## config.mk

```make
export PLATFORM = asap7
export DESIGN_NAME = alu_arbiter
export DESIGN_NICKNAME = d
export VERILOG_FILES = /design/src/rtl/cpu_types_pkg.sv /design/src/rtl/alu_if.sv /design/src/rtl/alu.sv /design/src/rtl/alu_arbiter.sv
export SDC_FILE = /design/constraint.sdc
export NUM_CORES = 1
export LEC_CHECK = 0
export BUFFER_PORTS_ARGS = -buffer_cell BUFx2_ASAP7_75t_R
export CORE_ASPECT_RATIO = 0.75
export CORE_MARGIN = 1.5
export CORE_UTILIZATION = 50
export CORNER = WC
export CTS_CLUSTER_DIAMETER = 10
export DETAILED_ROUTE_END_ITERATION = 16
export PLACE_DENSITY = 0.68
export SETUP_SLACK_MARGIN = 15.0
export SLEW_MARGIN = 5
export SYNTH_ARGS = -nofsm -noshare
export SYNTH_HDL_FRONTEND = slang
export SYNTH_SLANG_ARGS = --single-unit
export TNS_END_PERCENT = 20
```

## constraint.sdc

```tcl
# times in ps, capacitances in fF
create_clock -name CLK -period 1480 [get_ports CLK]
set_input_delay 222 -clock CLK [delete_from_list [all_inputs] [get_ports CLK]]
set_output_delay 222 -clock CLK [all_outputs]
set_load 0.5 [all_outputs]
```

## src/rtl/cpu_types_pkg.sv

```systemverilog
// Shared CPU types: data word, ALU opcodes and the arbiter state encoding.
package cpu_types_pkg;

  localparam int WORD_W  = 32;
  localparam int NUM_REQ = 2;

  typedef logic [WORD_W-1:0] word_t;

  typedef enum logic [3:0] {
    ALU_SLL  = 4'b0000,
    ALU_SRL  = 4'b0001,
    ALU_ADD  = 4'b0010,
    ALU_SUB  = 4'b0011,
    ALU_AND  = 4'b0100,
    ALU_OR   = 4'b0101,
    ALU_XOR  = 4'b0110,
    ALU_NOR  = 4'b0111,
    ALU_SLT  = 4'b1010,
    ALU_SLTU = 4'b1011
  } aluop_t;

  typedef enum logic [1:0] {
    IDLE = 2'b00,
    EXEC = 2'b01,
    RESP = 2'b10
  } arb_state_t;

  // A lone requester always wins; on contention the priority pointer decides.
  function automatic logic pick_owner(input logic [NUM_REQ-1:0] r, input logic prio);
    case (r)
      2'b01:   return 1'b0;
      2'b10:   return 1'b1;
      default: return prio;
    endcase
  endfunction

endpackage

```

## src/rtl/alu_if.sv

```systemverilog
// Connection bundle between the shared ALU and its controller.
interface alu_if;
  import cpu_types_pkg::*;

  aluop_t aluop;
  word_t  port_a;
  word_t  port_b;
  word_t  output_port;
  logic   negative;
  logic   overflow;
  logic   zero;

  modport alu (
    input  aluop, port_a, port_b,
    output output_port, negative, overflow, zero
  );
endinterface

```

## src/rtl/alu.sv

```systemverilog
// Combinational 32-bit ALU; overflow is meaningful only for ADD and SUB.
module alu
  import cpu_types_pkg::*;
(
  alu_if.alu aluif
);

  word_t res;
  logic  ovf;

  always_comb begin
    res = '0;
    ovf = 1'b0;
    case (aluif.aluop)
      ALU_SLL:  res = aluif.port_a << aluif.port_b[4:0];
      ALU_SRL:  res = aluif.port_a >> aluif.port_b[4:0];
      ALU_ADD: begin
        res = aluif.port_a + aluif.port_b;
        ovf = (aluif.port_a[31] == aluif.port_b[31]) && (res[31] != aluif.port_a[31]);
      end
      ALU_SUB: begin
        res = aluif.port_a - aluif.port_b;
        ovf = (aluif.port_a[31] != aluif.port_b[31]) && (res[31] != aluif.port_a[31]);
      end
      ALU_AND:  res = aluif.port_a & aluif.port_b;
      ALU_OR:   res = aluif.port_a | aluif.port_b;
      ALU_XOR:  res = aluif.port_a ^ aluif.port_b;
      ALU_NOR:  res = ~(aluif.port_a | aluif.port_b);
      ALU_SLT:  res = {31'b0, $signed(aluif.port_a) < $signed(aluif.port_b)};
      ALU_SLTU: res = {31'b0, aluif.port_a < aluif.port_b};
      default:  res = '0;
    endcase
  end

  assign aluif.output_port = res;
  assign aluif.negative    = res[31];
  assign aluif.overflow    = ovf;
  assign aluif.zero        = (res == '0);

endmodule

```

## src/rtl/alu_arbiter.sv

```systemverilog
// Two-requester round-robin front end to one shared ALU: IDLE -> EXEC -> RESP.
module alu_arbiter
  import cpu_types_pkg::*;
#(
  parameter bit RR_INIT = 1'b0
) (
  input  logic        CLK,
  input  logic        nRST,
  input  logic [1:0]  req,
  input  logic [3:0]  ALUOP0,
  input  logic [3:0]  ALUOP1,
  input  logic [31:0] port_A0,
  input  logic [31:0] port_B0,
  input  logic [31:0] port_A1,
  input  logic [31:0] port_B1,
  output logic [1:0]  gnt,
  output logic [1:0]  done,
  output logic [31:0] result,
  output logic        negative,
  output logic        overflow,
  output logic        zero,
  output logic        busy
);

  arb_state_t state_reg, state_next;
  logic       owner_reg;
  logic       prio_reg;
  logic       sel_owner;
  aluop_t     op_reg;
  word_t      a_reg, b_reg;
  word_t      result_reg;
  logic       neg_reg, ovf_reg, zero_reg;
  logic [NUM_REQ-1:0] done_reg;
  logic [NUM_REQ-1:0] owner_onehot;

  aluop_t op_in [NUM_REQ];
  word_t  a_in  [NUM_REQ];
  word_t  b_in  [NUM_REQ];

  assign op_in[0] = aluop_t'(ALUOP0);
  assign op_in[1] = aluop_t'(ALUOP1);
  assign a_in[0]  = port_A0;
  assign a_in[1]  = port_A1;
  assign b_in[0]  = port_B0;
  assign b_in[1]  = port_B1;

  assign sel_owner = pick_owner(req, prio_reg);

  genvar gi;
  generate
    for (gi = 0; gi < NUM_REQ; gi++) begin : g_onehot
      assign owner_onehot[gi] = (owner_reg == 1'(gi));
    end
  endgenerate

  alu_if aluif ();

  // The ALU only ever sees the latched operands, so input changes mid-op are harmless.
  assign aluif.aluop  = op_reg;
  assign aluif.port_a = a_reg;
  assign aluif.port_b = b_reg;

  alu u_alu (.aluif(aluif));

  always_ff @(posedge CLK or negedge nRST) begin
    if (!nRST) begin
      state_reg <= IDLE;
    end else begin
      state_reg <= state_next;
    end
  end

  always_comb begin
    state_next = state_reg;
    case (state_reg)
      IDLE:    if (|req) state_next = EXEC;
      EXEC:    state_next = RESP;
      RESP:    state_next = IDLE;
      default: state_next = IDLE;
    endcase
  end

  always_comb begin
    busy = (state_reg != IDLE);
    gnt  = busy ? owner_onehot : '0;
  end

  always_ff @(posedge CLK or negedge nRST) begin
    if (!nRST) begin
      owner_reg  <= 1'b0;
      prio_reg   <= RR_INIT;
      op_reg     <= ALU_SLL;
      a_reg      <= '0;
      b_reg      <= '0;
      result_reg <= '0;
      neg_reg    <= 1'b0;
      ovf_reg    <= 1'b0;
      zero_reg   <= 1'b0;
      done_reg   <= '0;
    end else begin
      if (state_reg == IDLE && (|req)) begin
        owner_reg <= sel_owner;
        op_reg    <= op_in[sel_owner];
        a_reg     <= a_in[sel_owner];
        b_reg     <= b_in[sel_owner];
      end
      if (state_reg == EXEC) begin
        result_reg <= aluif.output_port;
        neg_reg    <= aluif.negative;
        ovf_reg    <= aluif.overflow;
        zero_reg   <= aluif.zero;
      end
      // Completion is the only event that moves the priority pointer.
      if (state_reg == RESP) begin
        prio_reg <= ~owner_reg;
      end
      done_reg <= (state_reg == RESP) ? owner_onehot : '0;
    end
  end

  assign done     = done_reg;
  assign result   = result_reg;
  assign negative = neg_reg;
  assign overflow = ovf_reg;
  assign zero     = zero_reg;

endmodule

```

==> flow_metrics.env, run 1 <==
export IMPL_worstPathRequired_ps=1539
export IMPL_hold_path_class="reg2reg"
export IMPL_netlist_area_um2=247.4
export IMPL_drt_iter0_drc=742
export IMPL_dp_cells=2466
export IMPL_syn_avg_cell_area_um2=0.1141
export IMPL_drv_cap=0
export IMPL_crit_start="aluif.port_b[0]"
export IMPL_cts_path_max_buffers=2
export IMPL_cts_hold_buf=0
export IMPL_drive_gt1_share_pct=42.29
export IMPL_grt_overflow_total=0
export IMPL_wl_m2_um=2678
export IMPL_grt_pass1_wl_um=11460
export IMPL_boundaryPins=180
export IMPL_layout_common_cells="OA211x2 (216), BUFx2 (209), NAND2x1 (201), INVx1 (193), AND2x2 (127)"
export IMPL_routed_wl_um=7988
export IMPL_critPathKind="reg2reg"
export IMPL_r2r_start="aluif.port_b[0]"
export IMPL_fin_crit_sh_pct=69.91
export IMPL_maxSlewViolCount=0
export IMPL_area_growth_synth_to_final_pct=5.522
export IMPL_finClkSkew_ps=6.160
export IMPL_crit_path_end="zero"
export IMPL_crit_arrival_ps=1094
export IMPL_via_per_inst=9.175
export IMPL_die_x_um=28.69
export IMPL_drc=0
export IMPL_finalSetupViolations=0
export IMPL_final_util_pct=53.85
export IMPL_diodes=0
export IMPL_cp_end_kind="flop"
export IMPL_fin_tns_setup_ps=0
export IMPL_gp_congestion=0.7247
export IMPL_fin_nets=2445
export IMPL_run_status="finished clean"
export IMPL_cts_resized=0
export IMPL_synth_top_area_share_pct=16.55
export IMPL_vias=22790
export IMPL_clk_pin_slew_ps=32
export IMPL_cts_buffers=9
export IMPL_final_common_cell="OA211x2"
export IMPL_ctsRootBufferMaster="BUFx8"
export IMPL_core_um2=484.8
export IMPL_clk_latency_ps=90
export IMPL_m4WireLength_um=1624
export IMPL_ys_ff_latch=108
export IMPL_netlist_instances=2168
export IMPL_grt_start_max_net_pins=75
export IMPL_rr_worst_depth=12
export IMPL_drtPass1Iterations=4
export IMPL_die_h_um=22.26
export IMPL_r2r_end="zero"
export IMPL_num_rows=70
export IMPL_avgRoutedWirePerCell_um=3.216
export IMPL_slew_headroom_pct=16.63
export IMPL_grt_usage_pct=14.32
export IMPL_cts_setup_buffers=0
export IMPL_ys_seq_area_share_pct=16.55
export IMPL_reg2reg_setup_slack_ps=445
export IMPL_crit_path_start_kind="flop"
export IMPL_path_max_fanout=39
export IMPL_antenna_left=0
export IMPL_placed_area_um2=257.8
export IMPL_synth_main_ff_cell="DFFASRHQNx1"
export IMPL_synth_warning_count=1
export IMPL_port_buffers=179
export IMPL_tightest_slew_ps=266.8
export IMPL_yosys_area_top_type="DFFASRHQNx1"
export IMPL_max_freq_mhz=966.4
export IMPL_htreeDepth=3
export IMPL_netlist_cell_type_count=49
export IMPL_dpl_hpwl_um=6367
export IMPL_rsz0062_at_grt="no"
export IMPL_cts_tree="done"
export IMPL_design_area_um2=261.1
export IMPL_wl_m3_um=3307
export IMPL_async_flop_share_pct=100.0
export IMPL_min_period_ps=1035
export IMPL_initial_core_util_pct=51.03
export IMPL_finalHoldViolations=0
export IMPL_grt_pass1_vias=19030
export IMPL_stdcell_count=2484
export IMPL_synth_area_leaders="DFFASRHQNx1 (17%), OA211x2 (10%), NAND2x1 (7.1%), AOI21x1 (5.1%), BUFx2 (5.0%)"
export IMPL_die_area_um2=638.6
export IMPL_clock_sinks=108
how the worst min path moves through the flow:
| stage | startpoint | endpoint | slack [ps] | cells past startpoint |
|---|---|---|---|---|
| final | a_reg[9] | a_reg[9] | 82 | 1 |
| after global routing | a_reg[30] | a_reg[30] | 86 | 1 |
| after CTS | a_reg[9] | a_reg[9] | 83 | 1 |
| after detailed placement | a_reg[9] | a_reg[9] | 84 | 1 |
| after global placement | a_reg[9] | a_reg[9] | 83 | 1 |
| after floorplan | result[19] | result[19] | 81 | 1 |
cell usage after synthesis, types with 39 or more instances:
master and n:
NAND2x1 201, XNOR2x2 51, NOR2x1 56, BUFx2 169, AO32x1 40, OR3x1 94, AO22x1 39, XOR2x2 39
AO21x1 116, MAJx2 54, AND2x2 127, OR2x2 72, INVx1 197, DFFASRHQNx1 108, AOI21x1 109, AND3x1 58
OA21x2 119, OA211x2 216
cell families (layout without fill, tap and decap cells):
group | after synthesis | count (layout) | share of synthesized area [%]
xor+xnor | 94 | 94 | 6.117
simple gates | 693 | 693 | 25.22
fa+ha+maj | 56 | 56 | 3.029
flops | 108 | 108 | 16.55
compound gates | 809 | 809 | 39.03
other cells | 1 | 108 | 0.01768
buf+inv | 407 | 440 | 10.04
critical path, stage by stage (launching register included):
cell	delay (ps)
DFFASRHQNx1	192
INVx3	106
BUFx2	120
AND2x2	76
AO221x1	64
AO32x1	54
OR5x1	84
OR4x1	67
OAI21x1	21
AND4x1	47
AND5x1	67
AND5x1	64
AO21x2	32
layout make-up:
type                       instances  area (um^2)
multi-input combinational       1652        181.6
tap                              176        5.132
sequential                       108        40.94
tie                              108        4.724
timing repair buffer             222        16.90
clock inverter                     7        1.196
clock buffer                       9        1.575
fill                            2646        223.7
inverter                         202        9.025
through the flow:
stage | setup WS (ps) | hold slack (ps)
finish | 445.3 | 82.16
global route | 431.5 | 86.16
CTS | 462.0 | 83.27
detailed placement | 477.1 | 83.74
global placement | 492.9 | 82.92
floorplan | 588.8 | 80.91
layer usage:
metal / global-route usage [%] / share of wire, % / up-vias
M7: 0.02614 / 0.013 / -
M6: 1.361 / 1.2 / 4
M5: 3.078 / 3.5 / 42
M4: 9.373 / 20 / 308
M3: 24.56 / 41 / 2407
M2: 33.01 / 34 / 12050
M1: - / - / 7983
Power of run 1 is not shown: default switching activity piles up to over one toggle a cycle in this logic, so the estimate is an artifact.
==> inputs of run 2 (changes only) <==
Clock period 1480 ps to 1023 ps, I/O delays scaled along.
==> flow_metrics.env, run 2 (same netlist as run 1, synthesis figures left out) <==
export IMPL_run_status="finished clean"
export IMPL_hold_path_class="reg2reg"
export IMPL_final_util_pct=53.96
export IMPL_worstPathRequired_ps=1082
export IMPL_drt_iter0_drc=682
export IMPL_cts_hold_buf=0
export IMPL_grt_overflow_total=0
export IMPL_routed_wl_um=8023
export IMPL_die_x_um=28.69
export IMPL_finalSetupViolations=0
export IMPL_placed_area_um2=258.5
export IMPL_clk_pin_slew_ps=31
export IMPL_vias=23050
export IMPL_fin_tns_setup_ps=0
export IMPL_drtPass1Iterations=5
export IMPL_drv_cap=0
export IMPL_cts_buffers=9
export IMPL_rr_worst_depth=12
export IMPL_cts_tree="done"
export IMPL_gp_congestion=0.7289
export IMPL_max_freq_mhz=1114
export IMPL_fin_nets=2449
export IMPL_antenna_left=0
export IMPL_num_rows=70
export IMPL_critPathKind="reg2reg"
export IMPL_drc=0
export IMPL_holdPathStages=1
export IMPL_clock_sinks=108
export IMPL_fin_crit_sh_pct=87.72
export IMPL_via_per_inst=9.263
export IMPL_boundaryPins=180
export IMPL_path_max_fanout=55
export IMPL_initial_core_util_pct=51.03
export IMPL_cts_path_max_buffers=2
export IMPL_area_growth_synth_to_final_pct=5.734
export IMPL_tightest_slew_ps=261.8
export IMPL_cts_resized=0
export IMPL_grt_pass1_vias=18890
export IMPL_cts_setup_buffers=0
export IMPL_layout_common_cells="OA211x2 (216), BUFx2 (207), NAND2x1 (201), INVx1 (193), AND2x2 (127)"
export IMPL_finClkSkew_ps=7.583
export IMPL_die_area_um2=638.6
export IMPL_rsz0062_at_grt="no"
export IMPL_maxSlewViolCount=0
export IMPL_r2r_start="aluif.port_b[1]"
export IMPL_cp_end_kind="flop"
export IMPL_min_period_ps=897.4
export IMPL_htreeDepth=3
export IMPL_dp_cells=2470
export IMPL_diodes=0
export IMPL_crit_path_start_kind="flop"
export IMPL_min_from="result[19]"
export IMPL_ctsRootBufferMaster="BUFx8"
export IMPL_crit_arrival_ps=956
export IMPL_filler_cell_count=2702
export IMPL_slew_headroom_pct=18.19
export IMPL_avgRoutedWirePerCell_um=3.225
export IMPL_drive_gt1_share_pct=42.39
export IMPL_dpl_hpwl_um=6414
export IMPL_grt_pass1_wl_um=11510
export IMPL_finalHoldViolations=0
export IMPL_stdcell_count=2488
export IMPL_r2r_end="zero"
export IMPL_port_buffers=179
export IMPL_final_common_cell="OA211x2"
export IMPL_clk_latency_ps=90
export IMPL_min_to="result[19]"
export IMPL_grt_usage_pct=14.34
export IMPL_die_h_um=22.26
export IMPL_design_area_um2=261.6
export IMPL_reg2reg_setup_slack_ps=126
export IMPL_grt_start_max_net_pins=90
export IMPL_core_um2=484.8
[run 2: changes by cell type in the layout (fill, tap and decap cells not counted), sizes merged]
cell     change
BUF          +4
CKINVDC      -1
INV          +1
[run 2: layout make-up]
| cell class | instances | area (um^2) | share of cell area [%] |
|---|---|---|---|
| repair buffers | 226 | 17.60 | 6.727 |
| multi-input cells | 1652 | 181.6 | 69.41 |
| clock buffers | 9 | 1.575 | 0.6019 |
| well taps | 176 | 5.132 | 1.962 |
| inverters | 202 | 9.025 | 3.450 |
| flip-flops and latches | 108 | 40.94 | 15.65 |
| clock inverters | 7 | 1.021 | 0.3901 |
| tie cells | 108 | 4.724 | 1.806 |
[run 2: how the worst max path moves through the flow]
stage                    startpoint    to  slack [ps]  cells after the start
floorplan           aluif.port_b[0]  zero         132                     16
global placement    aluif.port_b[1]  zero         175                     12
detailed placement  aluif.port_b[1]  zero         165                     12
CTS                 aluif.port_b[1]  zero         155                     12
global route        aluif.port_b[1]  zero         132                     12
finish              aluif.port_b[1]  zero         126                     12
[run 2: per-stage QoR]
step,hold slack [ps],worst slack [ps]
finish,86.04,125.6
global route,86.69,131.6
CTS,85.83,154.7
detailed placement,88.21,165.3
global placement,86.77,174.8
floorplan,80.91,131.8
[run 2: per-layer routing]
metal,up-vias,track usage (%),wire [um],part of all wire [%]
M1,7993,-,-,-
M2,12360,34.46,2794,35
M3,2429,25.03,3384,42
M4,257,8.081,1547,19
M5,12,3.158,284,3.5
M6,0,0,10,0.12
M7,-,0,0,0
[run 2: worst max-delay path, stage by stage (launching register included)]
cell and delay, ps:
DFFASRHQNx1 107, BUFx3 117, OR2x2 72, OA21x2 52, OR3x1 34, AND4x1 68
OA211x2 52, AND4x1 57, AND4x1 51, AND5x1 62, AND5x1 68, AND5x1 66
AO21x2 32
Power of run 2 is left out for the same reason.
==> inputs of run 3 (changes only) <==
Settings changed: CORE_UTILIZATION 50 to 40, GPL_TIMING_DRIVEN from default to 1, PLACE_DENSITY 0.68 to 0.56.
==> flow_metrics.env, run 3 (same netlist as run 1, synthesis figures left out) <==
export IMPL_run_status="finished clean"
export IMPL_max_freq_mhz=1113
export IMPL_drv_cap=0
export IMPL_clk_pin_slew_ps=35
export IMPL_die_x_um=31.72
export IMPL_worstPathRequired_ps=1081
export IMPL_m4WireLength_um=1532
export IMPL_final_common_cell="OA211x2"
export IMPL_pre_cts_ws_ps=158.5
export IMPL_cts_buffers=9
export IMPL_die_area_um2=778.3
export IMPL_hold_path_class="in2async"
export IMPL_design_area_um2=262.4
export IMPL_min_period_ps=898.8
export IMPL_grt_usage_pct=12.60
export IMPL_reg2reg_setup_slack_ps=124
export IMPL_antenna_left=0
export IMPL_cts_hold_buf=0
export IMPL_htreeDepth=3
export IMPL_fin_ws_ps=124.2
export IMPL_path_max_fanout=53
export IMPL_grt_pass1_wl_um=12060
export IMPL_gp_congestion=0.6926
export IMPL_clock_sinks=108
export IMPL_cts_path_max_buffers=2
export IMPL_crit_arrival_ps=957
export IMPL_crit_path_start_kind="flop"
export IMPL_maxSlewViolCount=0
export IMPL_r2r_end="zero"
export IMPL_fin_crit_sh_pct=87.86
export IMPL_via_per_inst=9.182
export IMPL_initial_core_util_pct=40.45
export IMPL_ctsRootBufferMaster="BUFx8"
export IMPL_finalSetupViolations=0
export IMPL_crit_slowest_cell="DFFASRHQNx1"
export IMPL_avgRoutedWirePerCell_um=3.414
export IMPL_critPathKind="reg2reg"
export IMPL_cts_setup_buffers=0
export IMPL_drt_iter0_drc=863
export IMPL_core_um2=611.6
export IMPL_cp_end_kind="flop"
export IMPL_routed_wl_um=8568
export IMPL_filler_cell_count=3265
export IMPL_dpl_hpwl_um=6880
export IMPL_cts_resized=0
export IMPL_rsz0062_at_grt="no"
export IMPL_layout_common_cells="OA211x2 (216), BUFx2 (209), NAND2x1 (201), INVx1 (193), AND2x2 (127)"
export IMPL_finClkSkew_ps=7.782
export IMPL_port_buffers=179
export IMPL_r2r_start="aluif.port_b[1]"
export IMPL_drc=0
export IMPL_slew_headroom_pct=13.02
export IMPL_wl_m2_um=3223
export IMPL_rr_worst_depth=12
export IMPL_diodes=0
export IMPL_finalHoldViolations=0
export IMPL_crit_chain="INVx4 -> BUFx5 -> AO21x1 -> OR3x1 -> AND4x1 -> OA211x2 -> AND4x1 -> AND4x1 -> AND5x1 -> AND5x1 -> AND5x1 -> AO21x2"
export IMPL_cts_tree="done"
export IMPL_num_rows=79
export IMPL_boundaryPins=180
export IMPL_crit_start="aluif.port_b[1]"
export IMPL_hold_ws_ps=81.36
export IMPL_grt_pass1_vias=18910
export IMPL_area_growth_synth_to_final_pct=6.064
export IMPL_fin_tns_setup_ps=0
export IMPL_grt_start_max_net_pins=89
export IMPL_die_h_um=24.54
export IMPL_critPathMaxStageDelay_ps=113
export IMPL_drive_gt1_share_pct=42.39
export IMPL_vias=23050
export IMPL_placed_area_um2=259.3
export IMPL_wl_m3_um=3582
export IMPL_grt_overflow_total=0
export IMPL_fin_nets=2449
export IMPL_tightest_slew_ps=278.3
export IMPL_clk_latency_ps=90
export IMPL_drtPass1Iterations=5
## run 3: final cells by class
cell class,count,area (um^2),share of cell area [%]
clock inverters,7,1.516,0.5778
multi-input cells,1652,181.6,69.20
well taps,198,5.774,2.200
inverters,202,9.025,3.439
tie cells,108,4.724,1.800
clock buffers,9,1.575,0.6001
flip-flops and latches,108,40.94,15.60
repair buffers,226,17.28,6.584
## run 3: worst max path at each step
stage / slack (ps) / depth (start not counted) / endpoint
finish: 124 / 12 / zero
global route: 114 / 12 / zero
CTS: 149 / 12 / zero
detailed placement: 159 / 12 / zero
global placement: 164 / 12 / zero
floorplan: 132 / 16 / zero
## run 3: through the flow
step	util, %	std cells
after floorplan	-	2275
after global placement	42.40	2494
after detailed placement	42.40	2494
after CTS	42.90	2510
after global routing	42.90	2510
final	42.90	2510
## run 3: critical path, delay by kind of cell (launching register included)
kind,cells,cell delay [ps]
compound gates,3,152
buf+inv,2,175
flops,1,113
simple gates,7,398
## run 3: routing by layer
layer  up-vias  track usage (%)  part of all wire, %
M4         215            7.742                   18
M5          20            2.045                  2.4
M3        2205            21.62                   42
M7           -                0                    0
M1        7991                -                    -
M6           0                0                 0.25
M2       12620            30.87                   38
Power of run 3 is left out for the same reason.
